--- src/rtl/key_pkg.sv ---
// ---------------------------------------------------------------------------
// key_pkg
// Shared constants for the push-button conditioning path.
//   KEY_NKEYS            default number of key inputs
//   KEY_RELEASED/PRESSED active-low key levels
//   KEY_DEBOUNCE_CYCLES  default stable-cycle requirement (10 ms @ 50 MHz)
//   KEY_CNT_BITS         default stability counter width
// ---------------------------------------------------------------------------
package key_pkg;

  localparam int KEY_NKEYS           = 4;
  localparam logic KEY_RELEASED      = 1'b1;
  localparam logic KEY_PRESSED       = 1'b0;
  localparam int KEY_DEBOUNCE_CYCLES = 500000;
  localparam int KEY_CNT_BITS        = 20;

endpackage

--- src/rtl/key_debounce_cell.sv ---
// ---------------------------------------------------------------------------
// key_debounce_cell
// One key: two-flop synchroniser, stability counter and debounced level flop.
// Parameters:
//   DEBOUNCE_CYCLES  consecutive differing samples needed to commit (>= 2)
//   CNT_BITS         counter width, 2**CNT_BITS > DEBOUNCE_CYCLES
// Ports:
//   clk     system clock
//   init    synchronous active-high reset
//   raw     asynchronous active-low button pin
//   stable  debounced active-low level (registered)
//   commit  one-cycle pulse in the cycle stable takes a new value (registered)
// ---------------------------------------------------------------------------
module key_debounce_cell
  import key_pkg::*;
#(
  parameter int DEBOUNCE_CYCLES = KEY_DEBOUNCE_CYCLES,
  parameter int CNT_BITS        = KEY_CNT_BITS
) (
  input  logic clk,
  input  logic init,
  input  logic raw,
  output logic stable,
  output logic commit
);

  localparam logic [CNT_BITS-1:0] CNT_LAST = CNT_BITS'(DEBOUNCE_CYCLES - 1);

  logic                sync0_reg;
  logic                sync1_reg;
  logic                stable_reg;
  logic                commit_reg;
  logic [CNT_BITS-1:0] cnt_reg;

  always_ff @(posedge clk) begin
    if (init) begin
      sync0_reg  <= KEY_RELEASED;
      sync1_reg  <= KEY_RELEASED;
      stable_reg <= KEY_RELEASED;
      commit_reg <= 1'b0;
      cnt_reg    <= '0;
    end else begin
      sync0_reg  <= raw;
      sync1_reg  <= sync0_reg;
      commit_reg <= 1'b0;
      if (sync1_reg == stable_reg) begin
        // Any sample matching the current level restarts the count.
        cnt_reg <= '0;
      end else if (cnt_reg >= CNT_LAST) begin
        // This is the DEBOUNCE_CYCLES-th consecutive differing sample.
        stable_reg <= sync1_reg;
        commit_reg <= 1'b1;
        cnt_reg    <= '0;
      end else begin
        cnt_reg <= cnt_reg + 1'b1;
      end
    end
  end

  assign stable = stable_reg;
  assign commit = commit_reg;

endmodule

--- src/rtl/key_debouncer.sv ---
// ---------------------------------------------------------------------------
// key_debouncer
// Conditions raw active-low push buttons for the memory-mapped key device.
// Each key runs through its own key_debounce_cell; keys are independent.
// Optional build macro: KEY_EDGE_EN adds press_pulse / release_pulse.
// Ports:
//   clk            system clock
//   init           synchronous active-high reset
//   keys_raw       asynchronous active-low button pins
//   keys_out       debounced active-low key levels
//   changed        one-cycle pulse when any keys_out bit updates
//   press_pulse    (KEY_EDGE_EN) per-key pulse on keys_out 1->0
//   release_pulse  (KEY_EDGE_EN) per-key pulse on keys_out 0->1
// ---------------------------------------------------------------------------
module key_debouncer
  import key_pkg::*;
#(
  parameter int NKEYS           = KEY_NKEYS,
  parameter int DEBOUNCE_CYCLES = KEY_DEBOUNCE_CYCLES,
  parameter int CNT_BITS        = KEY_CNT_BITS
) (
  input  logic             clk,
  input  logic             init,
  input  logic [NKEYS-1:0] keys_raw,
  output logic [NKEYS-1:0] keys_out,
`ifdef KEY_EDGE_EN
  output logic [NKEYS-1:0] press_pulse,
  output logic [NKEYS-1:0] release_pulse,
`endif
  output logic             changed
);

  logic [NKEYS-1:0] commit_vec;

  generate
    for (genvar gi = 0; gi < NKEYS; gi++) begin : g_cell
      key_debounce_cell #(
        .DEBOUNCE_CYCLES(DEBOUNCE_CYCLES),
        .CNT_BITS       (CNT_BITS)
      ) u_cell (
        .clk   (clk),
        .init  (init),
        .raw   (keys_raw[gi]),
        .stable(keys_out[gi]),
        .commit(commit_vec[gi])
      );
    end
  endgenerate

  // commit bits are flops updated together with keys_out, so the OR is
  // a single pulse aligned with the update even when several keys commit.
  assign changed = |commit_vec;

`ifdef KEY_EDGE_EN
  // The new level tells the direction of each committed change.
  generate
    for (genvar gi = 0; gi < NKEYS; gi++) begin : g_edge
      assign press_pulse[gi]   = commit_vec[gi] & (keys_out[gi] == KEY_PRESSED);
      assign release_pulse[gi] = commit_vec[gi] & (keys_out[gi] == KEY_RELEASED);
    end
  endgenerate
`endif

endmodule

--- config.mk ---
export PLATFORM = ihp-sg13g2
export DESIGN_NAME = key_debouncer
export DESIGN_NICKNAME = d
export VERILOG_FILES = /design/src/rtl/key_pkg.sv /design/src/rtl/key_debounce_cell.sv /design/src/rtl/key_debouncer.sv
export SDC_FILE = /design/constraint.sdc
export NUM_CORES = 1
export LEC_CHECK = 0
export ABC_AREA = 1
export BUFFER_PORTS_ARGS = -buffer_cell sg13g2_buf_2
export CAP_MARGIN = 20
export CORE_MARGIN = 20
export CORE_UTILIZATION = 36
export CTS_CLUSTER_SIZE = 8
export DETAILED_ROUTE_END_ITERATION = 10
export GPL_TIMING_DRIVEN = 1
export HOLD_SLACK_MARGIN = 0.12
export PLACE_DENSITY = 0.58
export SKIP_LAST_GASP = 1
export SLEW_MARGIN = 20
export SYNTH_ARGS = -nofsm -noshare
export SYNTH_HDL_FRONTEND = slang
export SYNTH_SLANG_ARGS = --single-unit
export TNS_END_PERCENT = 20
--- constraint.sdc ---
create_clock -name clk -period 4.55 [get_ports clk]
set_clock_uncertainty 0.1 [all_clocks]
set_input_delay 1.1375 -clock clk [delete_from_list [all_inputs] [get_ports clk]]
set_output_delay 1.1375 -clock clk [all_outputs]
set_load 0.03 [all_outputs]
# ---- Word-level counts from Yosys, hierarchy flattened
# Index checks and enable logic that the tools add are counted.
dict set report totals {
  out_inout_bits 5
  in_bits 6
  ff_bits 96
  elab_cells 53
}
dict set report op_classes {
  addsub 4
  bitwise_logic 4
  eq_ne 4
  n_reduce_logical 13
  n_mux 4
  order_cmp 4
}
# operator count
set ops {}
lappend ops {{$add 20x1->20 const B} 4}
lappend ops {{$ge 20x19->1 const B} 4}
lappend ops {{$reduce_or 3->1} 4}
lappend ops {{$reduce_and 2->1} 4}
lappend ops {{$reduce_or 2->1} 4}
lappend ops {{$eq 1x1->1} 4}
lappend ops {{$mux 1} 4}
lappend ops {{$not 1->1} 4}
lappend ops {{$reduce_or 4->1} 1}

# ---- Longest topological paths before layout
# Gate-level depths: netlist of run 1.
dict set report logic_depth {
  ltp_word 3
  depth_mapped 15
  depth_no_buf 14
}

# ---- By module
# Synthesis of run 1 repeated with hierarchy kept, for this count alone.
dict set report hier_totals {
  hier_cells 499
  hier_area_um2 8016.0
}
# mod cells_each area_each_um2 instances
set modules_own_cells {}
lappend modules_own_cells {key_debounce_cell 124 1995.8 4}
lappend modules_own_cells {key_debouncer 3 32.7 1}

# ---- Worst setup path after synthesis of run 1
# No wires, ideal clock.
dict set report synth_path {
  path_type {input port to flip-flop}
  from {in init}
  to {reg g_cell[1].u_cell.cnt_reg[10]}
  setup_slack_ns 2.460
  required_time_ns 4.318
  t_arrival_ns 1.858
  setup_ns 0.132
  stages 7
  cell_sequence {inv_1 -> buf_1 -> nand2_1 -> inv_1 -> nand2_1 -> buf_1 -> nor3_1}
}
dict set report synth_between {
  elab_chain_len 1
}
# item line
set synth_lines {}
lappend synth_lines {{start, declared} key_debouncer.sv:23} ;# input logic init,
lappend synth_lines {{$reduce_or 3->1 (no source line)} -}
lappend synth_lines {{end signal, assigned} key_debounce_cell.sv:55} ;# cnt_reg <= cnt_reg + 1'b1;
lappend synth_lines {{end, declared} key_debounce_cell.sv:33} ;# logic [CNT_BITS-1:0] cnt_reg;
# No other way between the ends.
# A chain may end at the register's enable or synchronous reset.

# ---- Worst setup path in the final report of run 1
dict set report layout_path {
  from {in init}
  to {reg g_cell[3].u_cell.cnt_reg[7]}
}
dict set report layout_between {
  elab_chain_len 1
}
# item line
set layout_lines {}
lappend layout_lines {{$reduce_or 3->1 (no source line)} -}
lappend layout_lines {{end signal, assigned} key_debounce_cell.sv:55}
lappend layout_lines {{end, declared} key_debounce_cell.sv:33}
# No other way between the ends.

==> results of run 1 <==
[layout make-up]
type | count | share of cell area [%]
flip-flops and latches | 96 | 50.0
multi-input cells | 292 | 27.9
clock buffers | 17 | 7.97
tie cells | 100 | 7.72
inverters | 81 | 4.71
repair buffers | 19 | 1.66
[logic make-up (layout without fill, tap and decap cells)]
kind of cell	after synthesis	count (layout)	share of synthesized area, %
compound gates	26	26	3.04
simple gates	259	259	29.0
flops	96	96	59.8
xor+xnor	7	7	1.29
buf+inv	92	117	6.64
other cells	2	100	0.185
[cell usage in the layout, fill, tap and decap left out, drive strengths merged]
cell type,Yosys,final
nand2b,10,10
nand2,47,47
or4,1,1
buf,11,36
o21ai,8,8
inv,81,81
nor3,72,72
nor2,86,86
nand3b,2,2
dfrbpq,96,96
nand4,12,12
xnor2,2,2
xor2,5,5
a21oi,17,17
and3,2,2
a21o,1,1
tielo,1,4
nor2b,5,5
nor4,8,8
and2,3,3
nand3,11,11
tiehi,1,96
[path summary, 6_finish.rpt]
| check | startpoint | end | slack [ns] | depth (start not counted) |
|---|---|---|---|---|
| worst max-delay path | init | g_cell[3].u_cell.cnt_reg[7] | 2.45 | 7 |
| worst min-delay path | g_cell[0].u_cell.sync0_reg | g_cell[0].u_cell.sync1_reg | 0.17 | 1 |
| worst max register to register | g_cell[1].u_cell.cnt_reg[0] | g_cell[1].u_cell.cnt_reg[17] | 2.70 | 9 |
| worst min register to register | g_cell[0].u_cell.sync0_reg | g_cell[0].u_cell.sync1_reg | 0.17 | 1 |
[metal layers]
| layer | global-route usage, % | wire (microns) | vias up |
|---|---|---|---|
| Metal1 | - | - | 1761 |
| Metal2 | 9.62 | 5340 | 1213 |
| Metal3 | 6.75 | 4130 | 4 |
| Metal4 | 0 | 4 | 0 |
| Metal5 | 0 | 0 | - |
[cells in the mapped netlist]
master	instances	area share [%]
buf_1	11	1.0
nor4_1	6	0.83
nor2b_1	2	0.23
a21o_1	1	0.16
and2_1	3	0.35
o21ai_1	8	0.92
nor4_2	2	0.55
inv_2	1	0.092
nor2_1	86	7.9
dfrbpq_1	96	60
and3_1	2	0.32
nor2b_2	3	0.48
a21oi_1	17	2.0
nand2_2	4	0.55
nand3_1	11	1.3
nand4_1	12	1.7
or4_1	1	0.18
nand2b_1	10	1.2
xor2_1	5	0.92
nand3b_1	2	0.32
nor3_2	10	2.1
tiehi	1	0.092
nor3_1	62	7.2
inv_1	80	5.5
xnor2_1	2	0.37
tielo	1	0.092
nand2_1	43	4.0
[stage by stage]
| step | hold WS [ns] | cells |
|---|---|---|
| after floorplan | 0.153 | 580 |
| final | 0.165 | 605 |
| after CTS | 0.167 | 605 |
| after global routing | 0.166 | 605 |
| after global placement | 0.156 | 588 |
| after detailed placement | 0.159 | 588 |
[worst max-delay path: cells and delay by family]
family | cells | cell delay (ns)
simple gates | 3 | 0.52
buf+inv | 4 | 0.50
[power by group through the flow]
stage / Combinational, W / Clock [W] / Sequential, W
2_1_floorplan: 0.0000246 / 0 / 0.00115
3_3_place_gp: 0.0000314 / 0 / 0.00116
3_5_place_dp: 0.0000316 / 0 / 0.00116
4_1_cts: 0.0000317 / 0.000788 / 0.00114
5_1_grt: 0.0000376 / 0.000817 / 0.00115
6_report: 0.0000320 / 0.000766 / 0.00115
==> metrics, run 1 <==
outcome finished with violations; failing checks max-fanout violations; Flop pwr share approximately three fifths; vias in the first global route approximately 3100; Num CTS Buffers 17; Slew headroom between 80% and 90%; setup ws final 2.45 ns; pins over their fanout limit 1; CTS sink count between 90 and 100; Mapped Avg Cell Area 16.3 sq um; pre-CTS setup slack 2.08 ns; Reg area 4700 sq um; fin crit share 46.1%; number of flip-flops in the largest register 80; Tapcell Cnt 0; Post CTS Setup Buffer Count 0; total track usage 4.02%; LEAKAGE 776 nW; Hold Buf Count CTS 0; RSZ-0062 raised after global routing no; switch share approximately 14%; critical path's most frequent cell buf_1; Critical Path Max Stage Delay 0.30 ns; Starting Density between 30% and 40%; CTS resizes 0; fillers 1263; #FFs+latches synth 96; final-stage net count about 610; # port buffers 10; fin area 9400 sq um; Die Area between 30000 and 40000 sq um; clock buffer depth 2; unique cell type count in the Yosys netlist 27; Antenna Nets Post-Route 0; max-slew violation count 0; Vias 2978; CP arrival between 2 and 2.5 ns; Total Wirelength 9.47 mm; Area growth syn-to-layout 19.5%; CP Max Fanout 8; H-tree levels 4; Setup-failing EPs final 0; row cnt 38; Setup Crit Path Kind in -> reg; DRC 0; Ports 11; DP HPWL 7.14 mm; internal power between 0.0015 and 0.002 W; maximum VDD drop 1.68 mV; n_diodes 0; crit path time final roughly 2.1 ns; CP Launch Type input port; DRT iter0 DRCs 103; Worst EP required approximately 4.6 ns; Seq/Total Area, Yosys 59.8%; Area after DPL between 8000 and 9000 sq um; Final Total Pwr 0.00194 W; largest net degree at the start of global routing 17; # Max-Cap Violations 0; Die Y 188 microns; Multi-input gate area 2630 sq um; crit end category flop; mean routed wirelength per cell ~16 microns; Detailed Routing Iterations Pass 1 3; GP Congestion about 0.48; total negative slack 0 ns; slew at the pin closest to its max-slew limit around 0.3 ns; combinational power share about 1.6%; Final Hold Fails 0; CTS root buffer buf_8; Clock Latency Late Sink 0.30 ns; Core ar. 21200 sq um; Cells after Synth 482; Hold Path Class reg -> reg; Clock Pin Slew Worst Setup and Hold Paths 0.03 ns; Via density 4.92; pwr dens 207 nW/um^2; die width 188 microns; Slowest-stage cell, CP nand3b_1; Synth Warn # 1; GRT overflow 0; CTS tree done; Post-Syn Area 7870 sq um; share of post-route cells with drive strength above 1 7.77%; Psw 0.000266 W; final core occ between 40% and 50%; CP Cell Sequence buf_2 -> inv_1 -> nand2_1 -> nand3b_1 -> buf_1 -> buf_1 -> nor3_1; Clock Power Share between 30 and 40%; first-pass GRT wire length 16.8 mm; fmax around 0.48 GHz; initial antenna violation count 0
Power figures use the tool's default switching activity.
==> run 2, diff against run 1 <==
- ABC_AREA: 1 -> 0
- PLACE_DENSITY: 0.58 -> 0.57
- clock period: 4.55 -> 2.1 ns (I/O delays scaled with it)
==> run 2 against run 1 <==
Against the previous run: the run still ends with max-fanout violations unresolved; first-iteration DRC count rose by 21%; worst hold slack improved by 0.016 ns; flip-flop and latch count did not move; total power rose by 120%; largest power group unchanged; highest routed layer unchanged.
==> metrics, run 2 <==
fillers 1503; largest net degree at the start of global routing 17; Hold Buf Count CTS 0; post-synthesis simple-gate area fraction 24.5%; top-count cell post-synth dfrbpq_1; Reg area 4700 sq um; combinational family with the most area after synthesis simple AND/OR/NAND/NOR gates; LEAKAGE ~950 nW; CP Max Fanout 8; Metal2 Routed Length 6.98 mm; share of post-route cells with drive strength above 1 under 10%; CTS tree done; pins over their fanout limit 1; GP Congestion 0.474; n_diodes 0; Via density between 5 and 6; CP Cell Sequence and4_1 -> a21oi_1 -> a221oi_1 -> buf_1 -> nor3_1; first-pass GRT wire length roughly 21 mm; #FFs+latches synth 96; Critical Path Max Stage Delay around 0.46 ns; Cells after Synth 510; # Max-Cap Violations 0; post-synthesis compound-gate area fraction approximately 6.7%; Final Hold Fails 0; Seq/Total Area, Yosys 51.0%; share of the synthesized area in the top cell type 51.0%; clock buffer depth 2; crit path time final 1.61 ns; r2r setup slk 0.49 ns; mux cell area share after synthesis 0.787%; vias in the first global route ~3700; initial antenna violation count 0; Num CTS Buffers 17; worst r2r path cells 5; Detailed Routing Iterations Pass 1 4; maximum VDD drop roughly 1.7 mV; most frequent cells in the layout 96 x dfrbpq_1, 96 x tiehi, 64 x nor3_1; Setup Crit Path Kind reg -> reg; Final Total Pwr 0.00421 W; Mapped Avg Cell Area 18.1 sq um; origin of the critical flop-to-flop path g_cell[1].u_cell.cnt_reg[1]; Vias between 3000 and 4000; Synth Warn # 1; Slew headroom 79.4%; die width 200 microns; Total Wirelength 12.4 mm; Metal3 routed WL 5.34 mm; most frequent cells after synthesis 96 x dfrbpq_1, 64 x nor3_1, 33 x nand2_1, 33 x xnor2_1; pwr dens just over 400 nW/um^2; final-stage net count 608; failing checks max-fanout violations; WP buf/inv 1; DRC 0; top post-synthesis cells by area dfrbpq_1 51%, nor3_1 6.3%, xnor2_1 5.2%, a221oi_1 3.9%, xor2_1 3.3%; Ports 11; Clock Pin Slew Worst Setup and Hold Paths 0.03 ns; GRT overflow 0; CP Launch Type flop; CTS root buffer buf_8; CP delay by family, top compound AO/OA/AOI/OAI gates; mean routed wirelength per cell 20.7 microns; Slowest-stage cell, CP a221oi_1; Post CTS Setup Buffer Count 0; Core ar. 24800 sq um; Synth Flop Type dfrbpq_1; CP arrival approximately 1.7 ns; CTS resizes 0; outcome finished with violations; Clock Latency Late Sink around 0.30 ns; CTS sink count 96; Starting Density about 37%; # port buffers 10; Post-Syn Area 9230 sq um; row cnt 41; DRT iter0 DRCs roughly 130; fmax between 0.6 and 0.7 GHz; total negative slack 0 ns; DR WL Metal4 between 90 and 100 microns; crit end category flop; Tapcell Cnt 0; RSZ-0062 raised after global routing no; reg-to-reg endpoint g_cell[1].u_cell.cnt_reg[3]; xor/xnor share of the synthesized area 8.50%; Die Y ~200 microns; Multi-input gate area 3740 sq um; total track usage 4.46%; H-tree levels 4; Hold Path Class reg -> reg; unique cell type count in the Yosys netlist 32; DP HPWL around 9 mm; Area growth syn-to-layout 11.4%; Worst EP required 2.17 ns; fin crit share 76.8%; max-slew violation count 0; number of flip-flops in the largest register 80; Antenna Nets Post-Route 0; Hold Path Stages 1; Setup-failing EPs final 0; startpoint of the worst hold path g_cell[2].u_cell.sync0_reg; cell taking the most area after synthesis dfrbpq_1; Hold EP g_cell[2].u_cell.sync1_reg; slew at the pin closest to its max-slew limit 0.516 ns; Die Area 40000 sq um
[run 2: cell types whose count changed in the layout (fill, tap and decap cells not counted), moves of 8 or more]
cell / change
nor2_1: -82
inv_1: -57
xnor2_1: +31
a221oi_1: +25
or2_1: +20
or3_1: +18
xor2_1: +16
o21ai_1: +15
a21oi_1: -13
or4_1: +13
buf_1: +11
nand2_1: -10
nand4_1: +10
nor3_2: -8
[run 2: worst max path at each step]
stage / start / end / slack, ns / cells after the start
after global routing: g_cell[1].u_cell.cnt_reg[0] / g_cell[1].u_cell.cnt_reg[3] / 0.33 / 5
after floorplan: g_cell[0].u_cell.cnt_reg[0] / g_cell[0].u_cell.cnt_reg[16] / 0.87 / 7
after global placement: g_cell[1].u_cell.cnt_reg[0] / g_cell[1].u_cell.cnt_reg[6] / 0.51 / 5
final: g_cell[1].u_cell.cnt_reg[1] / g_cell[1].u_cell.cnt_reg[3] / 0.49 / 5
after CTS: g_cell[1].u_cell.cnt_reg[0] / g_cell[1].u_cell.cnt_reg[6] / 0.48 / 5
after detailed placement: g_cell[1].u_cell.cnt_reg[0] / g_cell[1].u_cell.cnt_reg[6] / 0.46 / 5
[run 2: layout make-up]
class,instances,share of cell area [%]
flip-flops and latches,96,45.8
repair buffers,30,2.29
inverters,23,1.22
tie cells,100,7.06
clock buffers,17,7.29
multi-input cells,334,36.4
[run 2: per-stage QoR]
step / instance area (sq um) / util (%) / hold WS [ns] / instances / setup WS (ns)
after global placement: 9530 / 38.5 / 0.169 / 583 / 0.507
after detailed placement: 9530 / 38.5 / 0.174 / 583 / 0.459
after floorplan: 9940 / - / 0.165 / 608 / 0.869
final: 10300 / 41.5 / 0.182 / 600 / 0.487
after CTS: 10300 / 41.5 / 0.184 / 600 / 0.476
after global routing: 10300 / 41.5 / 0.190 / 600 / 0.334
[run 2: logic make-up after synthesis]
kind of cell | after synthesis
muxes | 4
other | 2
and+or+nand+nor | 223
DFF | 96
buffers and inverters | 78
AOI/OAI and AO/OA | 53
xor gates and xnor gates | 54
[run 2: power breakdown]
| part | total (W) | switching [W] | internal [W] |
|---|---|---|---|
| Clock | 0.00166 | 0.000524 | 0.00114 |
| Combinational | 0.0000769 | 0.0000557 | 0.0000212 |
| Sequential | 0.00247 | 0.00000557 | 0.00246 |
| Total | 0.00421 | 0.000585 | 0.00362 |
[run 2: routing by layer]
metal,up-vias,part of all wire [%],global-route usage (%)
Metal5,-,0,0
Metal4,0,0.77,0
Metal3,23,43,6.92
Metal2,1490,56,11.4
Metal1,1951,-,-
==> run 3, diff against run 2 <==
- ABC_AREA: 0 -> 1
- PLACE_DENSITY: 0.57 -> 0.6
- clock period: 2.1 -> 1.4 ns (I/O delays scaled with it)
==> run 3 against run 2 <==
Against the previous run: the run ends with max-fanout violations, negative setup slack unresolved; critical path depth grew 5; sequential share of layout area shrank 1.7 points; first-iteration DRC count is the same; largest power group unchanged; critical path type unchanged; register-to-register slack lost 0.62 ns; clock power grew 59%; via count shrank 1.4%.
==> metrics, run 3 (synthesized netlist as in run 1, its figures left out) <==
Clock Latency Late Sink 0.30 ns; number of flip-flops in the largest register 80; outcome finished with violations; total negative slack -3.67 ns; share of post-route cells with drive strength above 1 approximately 16%; WP buf/inv 1; DP HPWL about 7.7 mm; row cnt 38; CTS sink count 96; pwr dens just over 600 nW/um^2; Num CTS Buffers 17; crit path time final around 1.5 ns; Worst EP required 1.48 ns; max-slew violation count 0; CP Launch Type flop; critical path's most frequent cell nor3_2; GR peak layer Metal2; Via density 4.70; worst r2r path cells 10; Layout Cells excl Fill 727; Final Hold Fails 0; Ports 11; Starting Density 37.2%; fmax around 0.65 GHz; Setup-failing EPs final 65; pins over their fanout limit 1; Die Area between 30000 and 40000 sq um; commonest non-fill, non-tap cell in the layout buf_1; GP Congestion 0.478; fin crit share 110%; LEAKAGE 707 nW; CP Max Fanout 5; Flop pwr share between 50% and 60%; Hold Path Class reg -> reg; total track usage under 10%; largest net degree at the start of global routing 17; Detailed Routing Iterations Pass 1 4; failing checks max-fanout violations, negative setup slack; CP delay by family, top simple AND/OR/NAND/NOR gates; slew at the pin closest to its max-slew limit 0.225 ns; Slew headroom 91.0%; crit end category flop; clock buffer depth 2; first-pass GRT wire length 18.2 mm; final core occ between 50% and 60%; Setup Crit Path Kind reg -> reg; most frequent cells in the layout 105 x buf_1, 96 x tiehi, 89 x dfrbpq_1; DRT iter0 DRCs 125; r2r setup slk -0.13 ns; Antenna Nets Post-Route 0; dpl cells between 600 and 700; Total Wirelength 10.9 mm; CTS tree done; DRC 0; vias in the first global route approximately 3500; internal power approximately 0.0056 W; Clock Power Share 40.6%; Clock Pin Slew Worst Setup and Hold Paths roughly 0.030 ns; final-stage net count 721; combinational power share 2.2%; GRT overflow 0; mean routed wirelength per cell 15.0 microns; # Max-Cap Violations 0; Area growth syn-to-layout 36.1%; CP Cell Sequence nand2_2 -> nor3_2 -> nand4_1 -> nor3_2 -> nand4_1 -> buf_2 -> nor3_2 -> nand3_1 -> nand2_1 -> a21oi_2; Metal4 GRT Util 0.0629%; CP arrival 1.61 ns; Psw 0.000914 W; RSZ-0062 raised after global routing yes; die width 188 microns; routing usage on Metal2 about 11%; Vias 3414; initial antenna violation count 0; Hold EP g_cell[2].u_cell.sync1_reg; Worst Setup SP g_cell[2].u_cell.cnt_reg[1]; origin of the critical flop-to-flop path g_cell[2].u_cell.cnt_reg[1]; startpoint of the worst hold path g_cell[2].u_cell.sync0_reg; Hold Path Stages 1; switch share 14.0%; Core ar. 21200 sq um; # port buffers 10; n_diodes 0; reg-to-reg endpoint g_cell[2].u_cell.cnt_reg[18]; Tapcell Cnt 0; Slowest-stage cell, CP dfrbpq_2; CTS root buffer buf_8; pre-CTS setup slack -0.127 ns; H-tree levels 4; maximum VDD drop 5.23 mV; Metal3 Usage GRT under 10%; Critical Path Max Stage Delay 0.19 ns; Die Y about 190 microns; setup ws final -0.133 ns
==> run 3: what timing repair did <==
action                                  CTS  global route
setup buffers                            21            11
pin swaps                                 8            16
resized for setup                        23            40
endpoints found under the hold margin     4             0
endpoints found under the setup margin   62            82
hold buffers                              4             0
==> run 3: worst max path at each step <==
stage	to	cells past startpoint
4_1_cts	g_cell[3].u_cell.cnt_reg[18]	9
3_3_place_gp	g_cell[1].u_cell.cnt_reg[7]	16
3_5_place_dp	g_cell[0].u_cell.cnt_reg[17]	10
5_1_grt	g_cell[2].u_cell.cnt_reg[18]	10
2_1_floorplan	g_cell[1].u_cell.cnt_reg[17]	9
6_report	g_cell[2].u_cell.cnt_reg[18]	10
==> run 3: worst register-to-register path, delay by kind of cell, from the launching register on <==
kind / cells / stage delay [ns]
and+or+nand+nor: 8 / 0.95
DFF: 1 / 0.19
buffers and inverters: 1 / 0.11
AOI/OAI and AO/OA: 1 / 0.06
==> run 3: stage by stage <==
step                instance area [sq um]  power, W  hold WS, ns
global route                        10700   0.00669        0.164
detailed placement                   9250   0.00387        0.157
global placement                     9250   0.00387        0.157
floorplan                            8580   0.00383        0.147
CTS                                 10400   0.00656        0.158
finish                              10700   0.00650        0.164
==> run 3: power groups by stage <==
| stage | Sequential [W] | Clock [W] | Combinational (W) |
|---|---|---|---|
| floorplan | 0.00375 | 0 | 0.0000799 |
| global placement | 0.00375 | 0 | 0.000117 |
| detailed placement | 0.00375 | 0 | 0.000117 |
| CTS | 0.00372 | 0.00271 | 0.000131 |
| global route | 0.00372 | 0.00281 | 0.000160 |
| finish | 0.00372 | 0.00264 | 0.000141 |
==> run 3: layer usage <==
metal / share of wire (%) / wire length (microns)
Metal4: 1.6 / 172
Metal3: 40 / 4350
Metal2: 59 / 6410
Metal5: 0 / 0
==> run 3: final cells by class <==
type / count / area (sq um)
Inverter: 81 / 464
Fill cell: 1225 / 10500
Clock buffer: 31 / 851
Tie cell: 100 / 726
Multi-Input combinational cell: 292 / 2810
Timing Repair Buffer: 127 / 1140
Sequential cell: 96 / 4720
